`config.mk`:
```
export PLATFORM = ihp-sg13g2
export DESIGN_NAME = key_debounce_multi
export DESIGN_NICKNAME = d
export VERILOG_FILES = /design/src/rtl/key_debounce_multi.sv
export SDC_FILE = /design/constraint.sdc
export NUM_CORES = 1
export LEC_CHECK = 0
export ABC_AREA = 0
export BUFFER_PORTS_ARGS = -buffer_cell sg13g2_buf_1
export CAP_MARGIN = 20
export CORE_MARGIN = 20
export CORE_UTILIZATION = 30
export CTS_CLUSTER_SIZE = 8
export DETAILED_ROUTE_END_ITERATION = 10
export PLACE_DENSITY = 0.5
export SYNTH_ARGS = -nofsm -noshare
export SYNTH_HDL_FRONTEND = slang
export SYNTH_SLANG_ARGS = --single-unit
```
`constraint.sdc`:
```
create_clock -name clk_out -period 2.2 [get_ports clk_out]
set_input_delay 0.55 -clock clk_out [delete_from_list [all_inputs] [get_ports clk_out]]
set_output_delay 0.55 -clock clk_out [all_outputs]
set_load 0.01 [all_outputs]
```
`src/rtl/key_debounce_multi.sv`:
```
`default_nettype none
// ============================================================================
// Module      : key_debounce_multi
// Description : N independent active-low key debouncers on the tick clock.
//               Each channel has a 2-flop synchroniser and a four-state
//               IDLE/FALL/HOLD/RISE debounce FSM. It produces a debounced
//               level, a one-cycle press pulse and a one-cycle release pulse.
//               Optional auto-repeat of key_press while a key is held is
//               enabled by defining the macro KEY_REPEAT_EN.
// Revision    : 1.0 - initial release
// ============================================================================
module key_debounce_multi #(
   parameter int N_KEYS         = 4,
   parameter int CNT_W          = 8,
   parameter int DEBOUNCE_TICKS = 20,
   parameter int REPEAT_DELAY   = 200,
   parameter int REPEAT_PERIOD  = 50
) (
   input  logic              clk_out,
   input  logic              timer_rst,
   input  logic [N_KEYS-1:0] tap,
   output logic [N_KEYS-1:0] key_level,
   output logic [N_KEYS-1:0] key_press,
   output logic [N_KEYS-1:0] key_release,
   output logic              busy
);

   typedef enum logic [1:0] {
      IDLE = 2'd0,
      FALL = 2'd1,
      HOLD = 2'd2,
      RISE = 2'd3
   } state_t;

   // Last count value of a debounce window; the compare happens before the
   // counter could ever overflow.
   localparam logic [CNT_W-1:0] DB_LAST = CNT_W'(DEBOUNCE_TICKS - 1);

`ifdef KEY_REPEAT_EN
   // One extra bit so that REPEAT_DELAY == 2^CNT_W is still representable.
   localparam int               RCW        = CNT_W + 1;
   localparam logic [RCW-1:0]   REP_DELAY  = RCW'(REPEAT_DELAY);
   // Reloading to DELAY-PERIOD makes every later pulse land PERIOD cycles on.
   localparam logic [RCW-1:0]   REP_RELOAD = RCW'(REPEAT_DELAY - REPEAT_PERIOD);
`else
   // Repeat timing is irrelevant without auto-repeat; keep the parameters
   // referenced so they do not show up as dangling.
   logic [1:0] unused_repeat_params;
   assign unused_repeat_params = {REPEAT_DELAY[0], REPEAT_PERIOD[0]};
`endif

   // Next-cycle "in FALL or RISE" per channel, registered into busy below.
   logic [N_KEYS-1:0] busy_nx;

   genvar i;
   generate
      for (i = 0; i < N_KEYS; i++) begin : g_ch
         logic             sync1;
         logic             s;
         state_t           state;
         logic [CNT_W-1:0] cnt;
         logic             level_q;
         logic             press_q;
         logic             release_q;
`ifdef KEY_REPEAT_EN
         logic [RCW-1:0]   rcnt;
         logic [RCW-1:0]   rcnt_inc;
         assign rcnt_inc = rcnt + RCW'(1);
`endif

         // Two-flop synchroniser; resets to the released level.
         always_ff @(posedge clk_out or posedge timer_rst) begin
            if (timer_rst) begin
               sync1 <= 1'b1;
               s     <= 1'b1;
            end else begin
               sync1 <= tap[i];
               s     <= sync1;
            end
         end

         // Busy flag for the state this channel will be in after the edge.
         assign busy_nx[i] = ((state == IDLE) && !s)
                          || ((state == FALL) && !s && (cnt != DB_LAST))
                          || ((state == HOLD) &&  s)
                          || ((state == RISE) &&  s && (cnt != DB_LAST));

         // Debounce FSM with registered level/press/release outputs.
         always_ff @(posedge clk_out or posedge timer_rst) begin
            if (timer_rst) begin
               state     <= IDLE;
               cnt       <= '0;
               level_q   <= 1'b0;
               press_q   <= 1'b0;
               release_q <= 1'b0;
`ifdef KEY_REPEAT_EN
               rcnt      <= '0;
`endif
            end else begin
               press_q   <= 1'b0;
               release_q <= 1'b0;
               case (state)
                  IDLE: begin
                     if (!s) begin
                        state <= FALL;
                        cnt   <= '0;
                     end
                  end
                  FALL: begin
                     if (s) begin
                        // Press bounce: back to idle silently.
                        state <= IDLE;
                        cnt   <= '0;
                     end else if (cnt == DB_LAST) begin
                        state   <= HOLD;
                        cnt     <= '0;
                        level_q <= 1'b1;
                        press_q <= 1'b1;
`ifdef KEY_REPEAT_EN
                        rcnt    <= '0;
`endif
                     end else begin
                        cnt <= cnt + CNT_W'(1);
                     end
                  end
                  HOLD: begin
                     if (s) begin
                        state <= RISE;
                        cnt   <= '0;
                     end else begin
`ifdef KEY_REPEAT_EN
                        if (rcnt_inc == REP_DELAY) begin
                           press_q <= 1'b1;
                           rcnt    <= REP_RELOAD;
                        end else begin
                           rcnt <= rcnt_inc;
                        end
`endif
                     end
                  end
                  RISE: begin
                     if (!s) begin
                        // Release bounce: key still held, repeat count kept.
                        state <= HOLD;
                        cnt   <= '0;
                     end else if (cnt == DB_LAST) begin
                        state     <= IDLE;
                        cnt       <= '0;
                        level_q   <= 1'b0;
                        release_q <= 1'b1;
                     end else begin
                        cnt <= cnt + CNT_W'(1);
                     end
                  end
                  default: begin
                     state <= IDLE;
                     cnt   <= '0;
                  end
               endcase
            end
         end

         assign key_level[i]   = level_q;
         assign key_press[i]   = press_q;
         assign key_release[i] = release_q;
      end
   endgenerate

   // Registered OR of all channels that are mid-debounce.
   always_ff @(posedge clk_out or posedge timer_rst) begin
      if (timer_rst) begin
         busy <= 1'b0;
      end else begin
         busy <= |busy_nx;
      end
   end

endmodule
`default_nettype wire

```
## Yosys cells after proc, flatten, opt, wreduce, memory -nomap -nowiden

Index checks and enable logic that the tools add are counted.

| storage, ports and cells | value |
|---|---|
| output and inout bits | 13 |
| memory bits (writable) | 0 |
| latch bits | 0 |
| memory bits (read-only) | 0 |
| input bits | 6 |
| memories kept | 0 |
| bits in registers | 61 |

| cells by class | value |
|---|---|
| divide/modulo/power cells | 0 |
| shifts and indexed selects | 0 |
| reductions and logical operators | 61 |
| add/sub/neg operators | 4 |
| $lt $le $gt $ge | 0 |
| bitwise gates (word level) | 0 |
| eq/ne operators | 52 |
| multipliers | 0 |
| multiplexer cells | 92 |

Operator list:

| cell | number |
|---|---|
| 2-to-1 mux 8 bit | 20 |
| case mux 8 bit (4 select lines) | 4 |
| 2-to-1 mux 2 bit | 24 |
| 2-to-1 mux 1 bit | 36 |
| adder 8 x 1 -> 8 bit (second input constant) | 4 |
| equality test 8 x 5 -> 1 bit (second input constant) | 4 |
| inequality test 2 bit (second input constant) | 16 |
| inequality test 8 x 5 -> 1 bit (second input constant) | 4 |
| case mux 2 bit (4 select lines) | 4 |
| logical AND 1 bit | 24 |
| inequality test 3 x 2 -> 1 bit (second input constant) | 8 |
| AND reduction 5 bit | 4 |
| equality test 2 bit (second input constant) | 8 |
| inequality test 2 x 1 -> 1 bit (second input constant) | 8 |
| AND reduction 4 bit | 4 |
| logical OR 1 bit | 12 |
| equality test 2 x 1 -> 1 bit (second input constant) | 4 |
| logical NOT 2 bit | 4 |
| case mux 1 bit (2 select lines) | 4 |
| AND reduction 2 bit | 4 |
| nonzero test 2 bit | 4 |
| logical NOT 1 bit | 4 |
| OR reduction 4 bit | 1 |

## Logic depth before layout (Yosys ltp)

Gate-level depths: netlist of run 1.

| depth | value |
|---|---|
| word-level depth | 7 |
| gate-level depth with buffers | 5 |

## Worst setup path before layout of run 1

OpenSTA, ideal clock, no wires.

| timing | value |
|---|---|
| path type | flip-flop to flip-flop |
| start | register g_ch[0].cnt[2] |
| end | register busy |
| arrival | 923 ps |
| path slack | 1153 ps |
| setup time | 124 ps |
| cell stages (with the launch flop) | 5 |
| required time | 2076 ps |
| period minus slack after synthesis | 1047 ps |
| cells stage by stage | dfrbpq_1 > nor4_2 > nand4_1 > and2_1 > or4_1 |

| on the way | value |
|---|---|
| cells in the longest elaborated chain, start to end | 6 |
| elaborated cells between the ends (all ways) | 7 |
| classes of those cells | eq/ne (1); reduce/logical (6) |

RTL lines:

| item | line | text |
|---|---|---|
| start, declared | 61 | `logic [CNT_W-1:0] cnt;` |
| start signal, assigned | 123 | `cnt <= cnt + CNT_W'(1);` |
| start signal, assigned | 152 | `cnt <= cnt + CNT_W'(1);` |
| inequality test 8 x 5 -> 1 bit * | 84, 86 |  |
| logical AND 1 bit | 84 | `\|\| ((state == FALL) && !s && (cnt != DB_LAST))` |
| logical OR 1 bit | 84 |  |
| logical OR 1 bit | 85 | `\|\| ((state == HOLD) && s)` |
| logical OR 1 bit * | 86 | `\|\| ((state == RISE) && s && (cnt != DB_LAST));` |
| OR reduction 4 bit * | 174 | `busy <= \|busy_nx;` |
| end signal, assigned | 174 |  |
| end, declared | 25 | `output logic busy` |

Mark *: on every way between the ends. The rest lies on a longest branch, timed or not.
A chain may end at the register's enable or synchronous reset.

## Worst setup path in the final report of run 1

| timing | value |
|---|---|
| start | register g_ch[3].level_q |
| end | output port key_level[3] |

RTL lines:

| item | line | text |
|---|---|---|
| start, declared | 62 | `logic level_q;` |
| start signal, assigned | 93 | `level_q <= 1'b0;` |
| start signal, assigned | 117 | `level_q <= 1'b1;` |
| start signal, assigned | 149 | `level_q <= 1'b0;` |
| end, declared | 22 | `output logic [N_KEYS-1:0] key_level,` |

No word-level cell between the ends.

==> results of run 1 <==
==> layout make-up <==
type	count	area, µm²	area share
Sequential cell	61	2988	0.5115
Inverter	19	103.4	0.01770
Multi-Input combinational cell	207	2116	0.3621
Clock buffer	17	391.9	0.06708
Timing Repair Buffer	31	226.8	0.03882
Clock inverter	3	16.33	0.002795
==> metrics by stage <==
stage,utilization,setup slack (ns),total power (µW)
2_1_floorplan,-,0.3717,1591
3_3_place_gp,0.3180,0.8811,1613
3_5_place_dp,0.3180,0.8303,1613
4_1_cts,0.3419,0.9576,2484
5_1_grt,0.3419,0.8796,2541
6_report,0.3419,0.9909,2458
==> sequential cells by signal, indices dropped and copies added (netlist names) <==
name            flops
g_ch.cnt           32
g_ch.press_q        4
g_ch.sync1          4
busy                1
g_ch.release_q      4
g_ch.level_q        4
g_ch.state          8
g_ch.s              4
==> power by group through the flow <==
stage	registers [µW]	clock network (µW)	logic (µW)
final	1530	860	66.6
after detailed placement	1550	0	67.7
after global routing	1530	932	75.5
after CTS	1530	885	68.4
after global placement	1550	0	67.5
after floorplan	1540	0	47.9
==> kinds of logic (layout without fill, tap and decap cells) <==
group,count (synthesis),after routing,synth area share
flops,61,61,0.5619
xor+xnor,22,22,0.06005
simple gates,129,129,0.2344
buf+inv,34,70,0.04026
compound gates,56,56,0.1034
==> per-layer routing <==
metal   up-vias  share of wire  track usage
Metal5        -              0            0
Metal4        0         0.0088            0
Metal3       23           0.48      0.06526
Metal2      979           0.51      0.08880
Metal1     1148              -            -
==> cell usage after synthesis <==
master and number:
a21o_1 10, a21oi_1 5, a22oi_1 3, and2_1 9, and3_1 1, and4_1 2
buf_1 14, buf_2 1, dfrbpq_1 61, inv_1 19, nand2_1 30, nand2b_1 7
nand3_1 12, nand3b_1 15, nand4_1 10, nor2_1 11, nor2b_1 7, nor2b_2 1
nor3_1 14, nor4_1 2, nor4_2 4, o21ai_1 38, or2_1 3, or4_1 1
xnor2_1 10, xor2_1 12
==> how the worst min path moves through the flow <==
stage	startpoint	endpoint	slack [ns]	cells past startpoint
finish	g_ch[0].sync1	g_ch[0].s	0.19	0
global placement	g_ch[3].sync1	g_ch[3].s	0.19	0
global route	g_ch[0].sync1	g_ch[0].s	0.20	0
floorplan	g_ch[0].sync1	g_ch[0].s	0.18	0
detailed placement	g_ch[3].sync1	g_ch[3].s	0.19	0
CTS	g_ch[3].sync1	g_ch[3].s	0.19	0
==> flow_metrics.env, run 1 <==
export IMPL_total_leakage_power_uw=0.7249
export IMPL_drt_first_iter_violations=89
export IMPL_drv_cap=0
export IMPL_hpwl_um=5644
export IMPL_postCtsSetupBuffers=0
export IMPL_antenna_left=0
export IMPL_ys_warn_count=1
export IMPL_r2r_setup_slack_ns=1.00
export IMPL_path_cells="buf_1"
export IMPL_cts_buffers_inserted=17
export IMPL_via_count=2150
export IMPL_fin_setup_tns_ns=0
export IMPL_startpoint="g_ch[3].level_q"
export IMPL_stdcell_area_mm2=0.005842
export IMPL_routedWlPerCell_um=23.29
export IMPL_cp_max_fo=3
export IMPL_startpoint_type="flip-flop"
export IMPL_sw_frac_of_total=0.1495
export IMPL_cp_required_ns=1.65
export IMPL_gp_congestion=0.4867
export IMPL_slew_headroom=0.8509
export IMPL_final_common_cell="dfrbpq_1"
export IMPL_cp_num_cells=1
export IMPL_finalClockSkew_ns=0.003334
export IMPL_grt_pass1_wl_um=12870
export IMPL_layout_min_cycle_time_ns=1.209
export IMPL_hold_ws_ns=0.1934
export IMPL_fillerInstances=1118
export IMPL_yosysTopAreaCell="dfrbpq_1"
export IMPL_finalSetupViolations=0
export IMPL_wl_metal3_um=3778
export IMPL_synthesis_nets=308
export IMPL_htreeDepth=4
export IMPL_yosysTopAreaCellShare=0.5619
export IMPL_syn_area_mm2=0.005318
export IMPL_antenna_found_initial=0
export IMPL_rr_worst_depth=4
export IMPL_cp_top_family="flip-flops"
export IMPL_internal_power_uw=2090
export IMPL_rsz0062_at_grt="no"
export IMPL_wl_metal4_um=69
export IMPL_dieArea_mm2=0.02998
export IMPL_fin_crit_sh=0.5496
export IMPL_grt_pass1_vias=2169
export IMPL_row_count=34
export IMPL_clk_pin_slew_worst_paths_ns=0.03
export IMPL_synth_cell_types=26
export IMPL_grt_max_degree=17
export IMPL_post_place_cells=318
export IMPL_clockBufferDepth=2
export IMPL_clk_latency_ns=0.33
export IMPL_fmax_ghz=0.8271
export IMPL_initial_core_util=0.3112
export IMPL_ys_top_cells_by_area="dfrbpq_1 56%, o21ai_1 6.5%, nand2_1 4.1%, nand3b_1 3.6%, xor2_1 3.3%"
export IMPL_cp_data_arrival_time_ns=0.66
export IMPL_placed_area_mm2=0.005434
export IMPL_grt_ovfl_total=0
export IMPL_route_detailed_drc=0
export IMPL_grt_usage=0.03789
export IMPL_hold_viol=0
export IMPL_seqPwrFrac=0.623
export IMPL_critPathBufInv=1
export IMPL_cts_root_buf="buf_4"
export IMPL_ys_seq_area_frac=0.5619
export IMPL_cp_slowest_cell="dfrbpq_1"
export IMPL_cts_sinks=61
export IMPL_status="finished, violations left"
export IMPL_cp_end_kind="output port"
export IMPL_ys_seq_elements=61
export IMPL_min_path_type="reg2reg"
export IMPL_cts_resized=0
export IMPL_instances_no_fill=338
export IMPL_metal2Wirelength_um=4025
export IMPL_cts_tree="built"
export IMPL_synthCells=302
export IMPL_worstMarginPinSlew_ns=0.3737
export IMPL_holdBufCountCts=0
export IMPL_slew_viol_final=0
export IMPL_viasPerCell=6.361
export IMPL_violations="fanout limit"
export IMPL_crit_path_end="key_level[3]"
export IMPL_drv_fanout=1
export IMPL_max_stage_delay_ns=0.21
export IMPL_mostFrequentLayoutCells="61 x dfrbpq_1, 38 x o21ai_1, 30 x nand2_1, 30 x buf_1, 22 x inv_1"
export IMPL_r2r_end="busy"
export IMPL_taps=0
export IMPL_r2r_start="g_ch[0].cnt[2]"
export IMPL_die_y_um=173.1
export IMPL_finalWirelength_um=7873
export IMPL_ir_drop_mv=4.233
export IMPL_p_clk_frac=0.350
export IMPL_port_buffers=18
export IMPL_die_w_um=173.1
export IMPL_p_per_area_mw_per_mm2=420.7
export IMPL_area_growth_pct=9.860
export IMPL_synthesis_area_per_instance_um2=17.61
export IMPL_p_comb_frac=0.027
export IMPL_insertedDiodeCount=0
export IMPL_p_sw_uw=367.5
export IMPL_ioPinCount=19
export IMPL_fp_coreArea_mm2=0.01709
export IMPL_final_layout_size_suffix_gt1_frac=0.06805
export IMPL_final_nets=343
export IMPL_worstSetupPathType="reg2out"
export IMPL_dr_pass1_iters=4
(Power assumes the default switching activity.)
==> inputs of run 2 (changes only) <==
- PLACE_DENSITY: 0.5 -> 0.52
- clock period: 2.2 -> 1.1 ns (I/O delays scaled with it)
==> run 2 against run 1 <==
The flow still finishes with violations (fanout limit). Power is 100% higher. Clock skew about the same. Clock power increased by 98%. Worst setup slack got worse by 0.91 ns. First-iteration DRC count is 36% higher. Sequential power up 100%. Routed wire length shrank 2.1%.
==> flow_metrics.env, run 2 (synthesis results as in run 1) <==
export IMPL_initial_core_util=0.3112
export IMPL_grt_ovfl_total=0
export IMPL_fin_ws_ns=0.08220
export IMPL_worstSetupPathType="reg2reg"
export IMPL_gr_usage_metal3=0.06139
export IMPL_holdPathStages=2
export IMPL_wl_metal4_um=61
export IMPL_hold_viol=0
export IMPL_fin_setup_tns_ns=0
export IMPL_finalWirelength_um=7706
export IMPL_total_leakage_power_uw=0.7132
export IMPL_crit_path_end="busy"
export IMPL_grt_busiest_layer="Metal2"
export IMPL_finalSetupViolations=0
export IMPL_htreeDepth=4
export IMPL_p_per_area_mw_per_mm2=804.5
export IMPL_grt_max_degree=17
export IMPL_antenna_left=0
export IMPL_final_nets=371
export IMPL_dieArea_mm2=0.02998
export IMPL_dr_pass1_iters=4
export IMPL_slew_headroom=0.9065
export IMPL_r2r_setup_slack_ns=0.08
export IMPL_via_count=2157
export IMPL_largest_reg_flops=32
export IMPL_ir_drop_mv=9.708
export IMPL_clk_latency_ns=0.33
export IMPL_fp_coreArea_mm2=0.01709
export IMPL_startpoint="g_ch[2].cnt[1]"
export IMPL_top_regs="g_ch.cnt x32, g_ch.state x8"
export IMPL_cp_data_arrival_time_ns=1.23
export IMPL_layout_min_cycle_time_ns=1.018
export IMPL_status="finished, violations left"
export IMPL_area_growth_pct=15.11
export IMPL_drt_first_iter_violations=121
export IMPL_r2r_start="g_ch[2].cnt[1]"
export IMPL_startpoint_type="flip-flop"
export IMPL_insertedDiodeCount=0
export IMPL_die_y_um=173.1
export IMPL_cp_end_kind="flip-flop"
export IMPL_ioPinCount=19
export IMPL_cp_max_fo=6
export IMPL_min_path_type="in2reg"
export IMPL_grt_usage=0.03750
export IMPL_routedWlPerCell_um=21.05
export IMPL_slew_viol_final=0
export IMPL_postCtsSetupBuffers=0
export IMPL_taps=0
export IMPL_post_place_cells=346
export IMPL_worstMarginPinSlew_ns=0.2345
export IMPL_r2r_end="busy"
export IMPL_rsz0062_at_grt="no"
export IMPL_final_common_cell="dfrbpq_1"
export IMPL_cts_tree="built"
export IMPL_cts_resized=0
export IMPL_rr_worst_depth=4
export IMPL_grt_pass1_wl_um=12970
export IMPL_finalClockSkew_ns=0.003461
export IMPL_cts_buffers_inserted=17
export IMPL_row_count=34
export IMPL_regMostFlops="g_ch.cnt"
export IMPL_drv_fanout=1
export IMPL_fin_crit_sh=0.9253
export IMPL_metal2Wirelength_um=4183
export IMPL_use_metal4=0
export IMPL_hpwl_um=5791
export IMPL_gp_congestion=0.4839
export IMPL_holdBufCountCts=0
export IMPL_cp_required_ns=1.31
export IMPL_grt_pass1_vias=2219
export IMPL_instances_no_fill=366
export IMPL_place_ws_ns=0.07364
export IMPL_grt_use_metal2=0.09209
export IMPL_drv_cap=0
export IMPL_viasPerCell=5.893
export IMPL_violations="fanout limit"
export IMPL_final_layout_size_suffix_gt1_frac=0.08197
export IMPL_cts_sinks=61
export IMPL_clk_pin_slew_worst_paths_ns=0.03
export IMPL_cts_root_buf="buf_4"
export IMPL_wl_metal3_um=3460
export IMPL_clockBufferDepth=2
export IMPL_route_detailed_drc=0
export IMPL_mostFrequentLayoutCells="61 x dfrbpq_1, 52 x buf_1, 38 x o21ai_1"
export IMPL_die_w_um=173.1
export IMPL_fmax_ghz=0.9825
export IMPL_antenna_found_initial=0
export IMPL_port_buffers=18
==> run 2: changes by cell type in the layout (fill, tap and decap cells not counted), sizes merged <==
cell / delta
buf: +28
==> run 2: worst min path at each step <==
stage / start / slack [ns] / end
6_report: tap[1] / 0.05 / g_ch[1].sync1
5_1_grt: tap[1] / 0.02 / g_ch[1].sync1
4_1_cts: tap[3] / 0.04 / g_ch[3].sync1
2_1_floorplan: g_ch[0].sync1 / 0.18 / g_ch[0].s
3_5_place_dp: g_ch[1].sync1 / 0.18 / g_ch[1].s
3_3_place_gp: g_ch[3].sync1 / 0.19 / g_ch[3].s
==> run 2: final cells by class <==
| class | count | area, µm² |
|---|---|---|
| clock buffer | 17 | 391.9 |
| clock inverter | 3 | 16.33 |
| multi-input combinational | 207 | 2116 |
| timing repair buffer | 59 | 504.4 |
| inverter | 19 | 105.2 |
| fill | 1094 | 10970 |
| sequential | 61 | 2988 |
==> run 2: per-stage QoR <==
step	cell area, µm²	util	hold slack (ns)	total power (µW)
3_3_place_gp	5714	0.3344	0.1850	3249
4_1_cts	6122	0.3583	0.03706	4975
2_1_floorplan	5320	-	0.1836	3178
6_report	6122	0.3583	0.04942	4925
3_5_place_dp	5714	0.3344	0.1842	3250
5_1_grt	6122	0.3583	0.01955	5080
==> run 2: report_power, final <==
part	internal, µW	switching (µW)
clock	1100	604
sequential	3030	29.2
combinational	67.2	91.6
total	4200	725
==> run 2: routing by layer <==
layer / vias up / part of all wire
Metal2: 927 / 0.54
Metal4: 0 / 0.0079
Metal3: 17 / 0.45
Metal1: 1213 / -
Metal5: - / 0
==> run 2: critical path, stage by stage (launching register included) <==
cell and delay [ns]:
dfrbpq_1 0.23, nand3b_1 0.12, nor4_2 0.26, nor2_1 0.09
or4_1 0.20
==> inputs of run 3 (changes only) <==
- CORE_MARGIN: 20 -> unset
- GPL_TIMING_DRIVEN: unset -> 0
==> run 3 against run 2 <==
The flow still finishes with violations (fanout limit). Sequential share of layout area increased by 0.31 points. Maximum frequency decreased by 2.1%. Non-clock buffer count increased by 2. Clock-buffer cell count unchanged. Routed wire length increased by 3.4%. Worst setup slack got worse by 0.022 ns. Sequential cell count unchanged. Critical path type unchanged. Highest routed layer unchanged.
==> flow_metrics.env, run 3 (synthesis results as in run 1) <==
export IMPL_status="finished, violations left"
export IMPL_violations="fanout limit"
export IMPL_ioPinCount=19
export IMPL_hold_viol=0
export IMPL_dieArea_mm2=0.02827
export IMPL_fin_setup_tns_ns=0
export IMPL_finalClockSkew_ns=0.003461
export IMPL_port_buffers=18
export IMPL_dr_pass1_iters=4
export IMPL_p_per_area_mw_per_mm2=805.1
export IMPL_grt_ovfl_total=0
export IMPL_startpoint_type="flip-flop"
export IMPL_final_nets=373
export IMPL_clk_pin_slew_worst_paths_ns=0.03
export IMPL_antenna_left=0
export IMPL_fmax_ghz=0.9618
export IMPL_row_count=34
export IMPL_ir_drop_mv=7.721
export IMPL_clockBufferDepth=2
export IMPL_drv_cap=0
export IMPL_grt_max_degree=17
export IMPL_taps=0
export IMPL_slew_headroom=0.8535
export IMPL_hpwl_um=5528
export IMPL_fillerInstances=1119
export IMPL_cts_tree="built"
export IMPL_final_common_cell="dfrbpq_1"
export IMPL_mostFrequentLayoutCells="55 x dfrbpq_1, 54 x buf_1, 38 x o21ai_1"
export IMPL_grt_pass1_wl_um=13380
export IMPL_cts_sinks=61
export IMPL_drv_fanout=1
export IMPL_finalWirelength_um=7968
export IMPL_routedWlPerCell_um=21.65
export IMPL_grt_pass1_vias=2308
export IMPL_cp_data_arrival_time_ns=1.25
export IMPL_cp_max_fo=8
export IMPL_cts_root_buf="buf_4"
export IMPL_layout_min_cycle_time_ns=1.040
export IMPL_finalSetupViolations=0
export IMPL_cp_end_kind="flip-flop"
export IMPL_cp_required_ns=1.31
export IMPL_die_w_um=168.1
export IMPL_die_y_um=168.1
export IMPL_drt_first_iter_violations=171
export IMPL_worstMarginPinSlew_ns=0.3674
export IMPL_top_regs="g_ch.cnt x32, g_ch.state x8"
export IMPL_area_growth_pct=14.81
export IMPL_final_util=0.3586
export IMPL_min_path_type="in2reg"
export IMPL_antenna_found_initial=0
export IMPL_worstSetupPathType="reg2reg"
export IMPL_final_layout_size_suffix_gt1_frac=0.1060
export IMPL_cts_buffers_inserted=17
export IMPL_gp_congestion=0.4532
export IMPL_regMostFlops="g_ch.cnt"
export IMPL_insertedDiodeCount=0
export IMPL_htreeDepth=4
export IMPL_clk_latency_ns=0.33
export IMPL_fin_crit_sh=0.9452
export IMPL_viasPerCell=6.114
export IMPL_slew_viol_final=0
export IMPL_via_count=2250
export IMPL_route_detailed_drc=0
export IMPL_initial_core_util=0.3123
export IMPL_grt_usage=0.04125
export IMPL_total_leakage_power_uw=0.7039
export IMPL_largest_reg_flops=32
export IMPL_fp_coreArea_mm2=0.01703
## run 3: changes by cell type in the layout (fill, tap and decap cells not counted), sizes merged
cell / before / now
buf: 76 / 78
## run 3: power by group
| part | switching, µW | internal (µW) |
|---|---|---|
| Combinational | 91.3 | 53.0 |
| Clock | 607 | 1100 |
| Sequential | 30.9 | 3030 |
| Total | 729 | 4190 |
## run 3: area by class of cell
class / count / area [µm²] / area share
multi-input combinational: 207 / 2126 / 0.3483
clock inverter: 3 / 16.33 / 0.002675
buffer: 14 / 103.4 / 0.01694
inverter: 19 / 105.2 / 0.01724
clock buffer: 17 / 391.9 / 0.06419
timing repair buffer: 47 / 362.9 / 0.05944
sequential: 61 / 2999 / 0.4912
## run 3: what timing repair did
| item | in CTS | in global routing |
|---|---|---|
| setup buffers | 10 | 7 |
| hold endpoints to repair | 0 | 0 |
| endpoints found under the setup margin | 6 | 17 |
| resized for setup | 1 | 12 |
| hold buffers | 0 | 0 |
| cloned | 0 | 0 |
| pin swaps | 4 | 7 |
## run 3: routing by layer
layer   vias to the layer above  GRT usage  wire (µm)
Metal5                        -          0          0
Metal4                        0          0         62
Metal3                       19    0.06639       3492
Metal2                     1021     0.1026       4413
Metal1                     1210          -          -
## run 3: final timing paths
check,startpoint,end,slack [ns],cells past startpoint
setup reg to reg,g_ch[1].state[0],busy,0.06,7
min in group asynchronous,timer_rst,g_ch[0].state[1],0.29,3
hold / removal,tap[1],g_ch[1].sync1,0.05,2
max in group asynchronous,timer_rst,g_ch[0].state[0],0.25,5
hold reg to reg,g_ch[1].sync1,g_ch[1].s,0.19,0
setup / recovery,g_ch[1].state[0],busy,0.06,7
## run 3: critical path, cell delays in order (launching register included)
cell	delay (ns)
dfrbpq_1	0.17
buf_2	0.07
buf_4	0.11
nor2b_2	0.12
nand4_1	0.12
buf_2	0.11
and2_1	0.08
or4_1	0.15
## run 3: metrics by stage
stage | area, µm² | setup slack, ns | hold slack [ns] | instances | total power, µW
floorplan | 5320 | 0.05292 | 0.1836 | 302 | 3178
global route | 6105 | -0.01046 | 0.02438 | 368 | 5086
finish | 6105 | 0.06023 | 0.04704 | 368 | 4916
global placement | 5450 | -0.2209 | 0.1855 | 320 | 3217
CTS | 6037 | 0.01566 | 0.03622 | 363 | 4953
detailed placement | 5545 | -0.1238 | 0.1842 | 333 | 3227
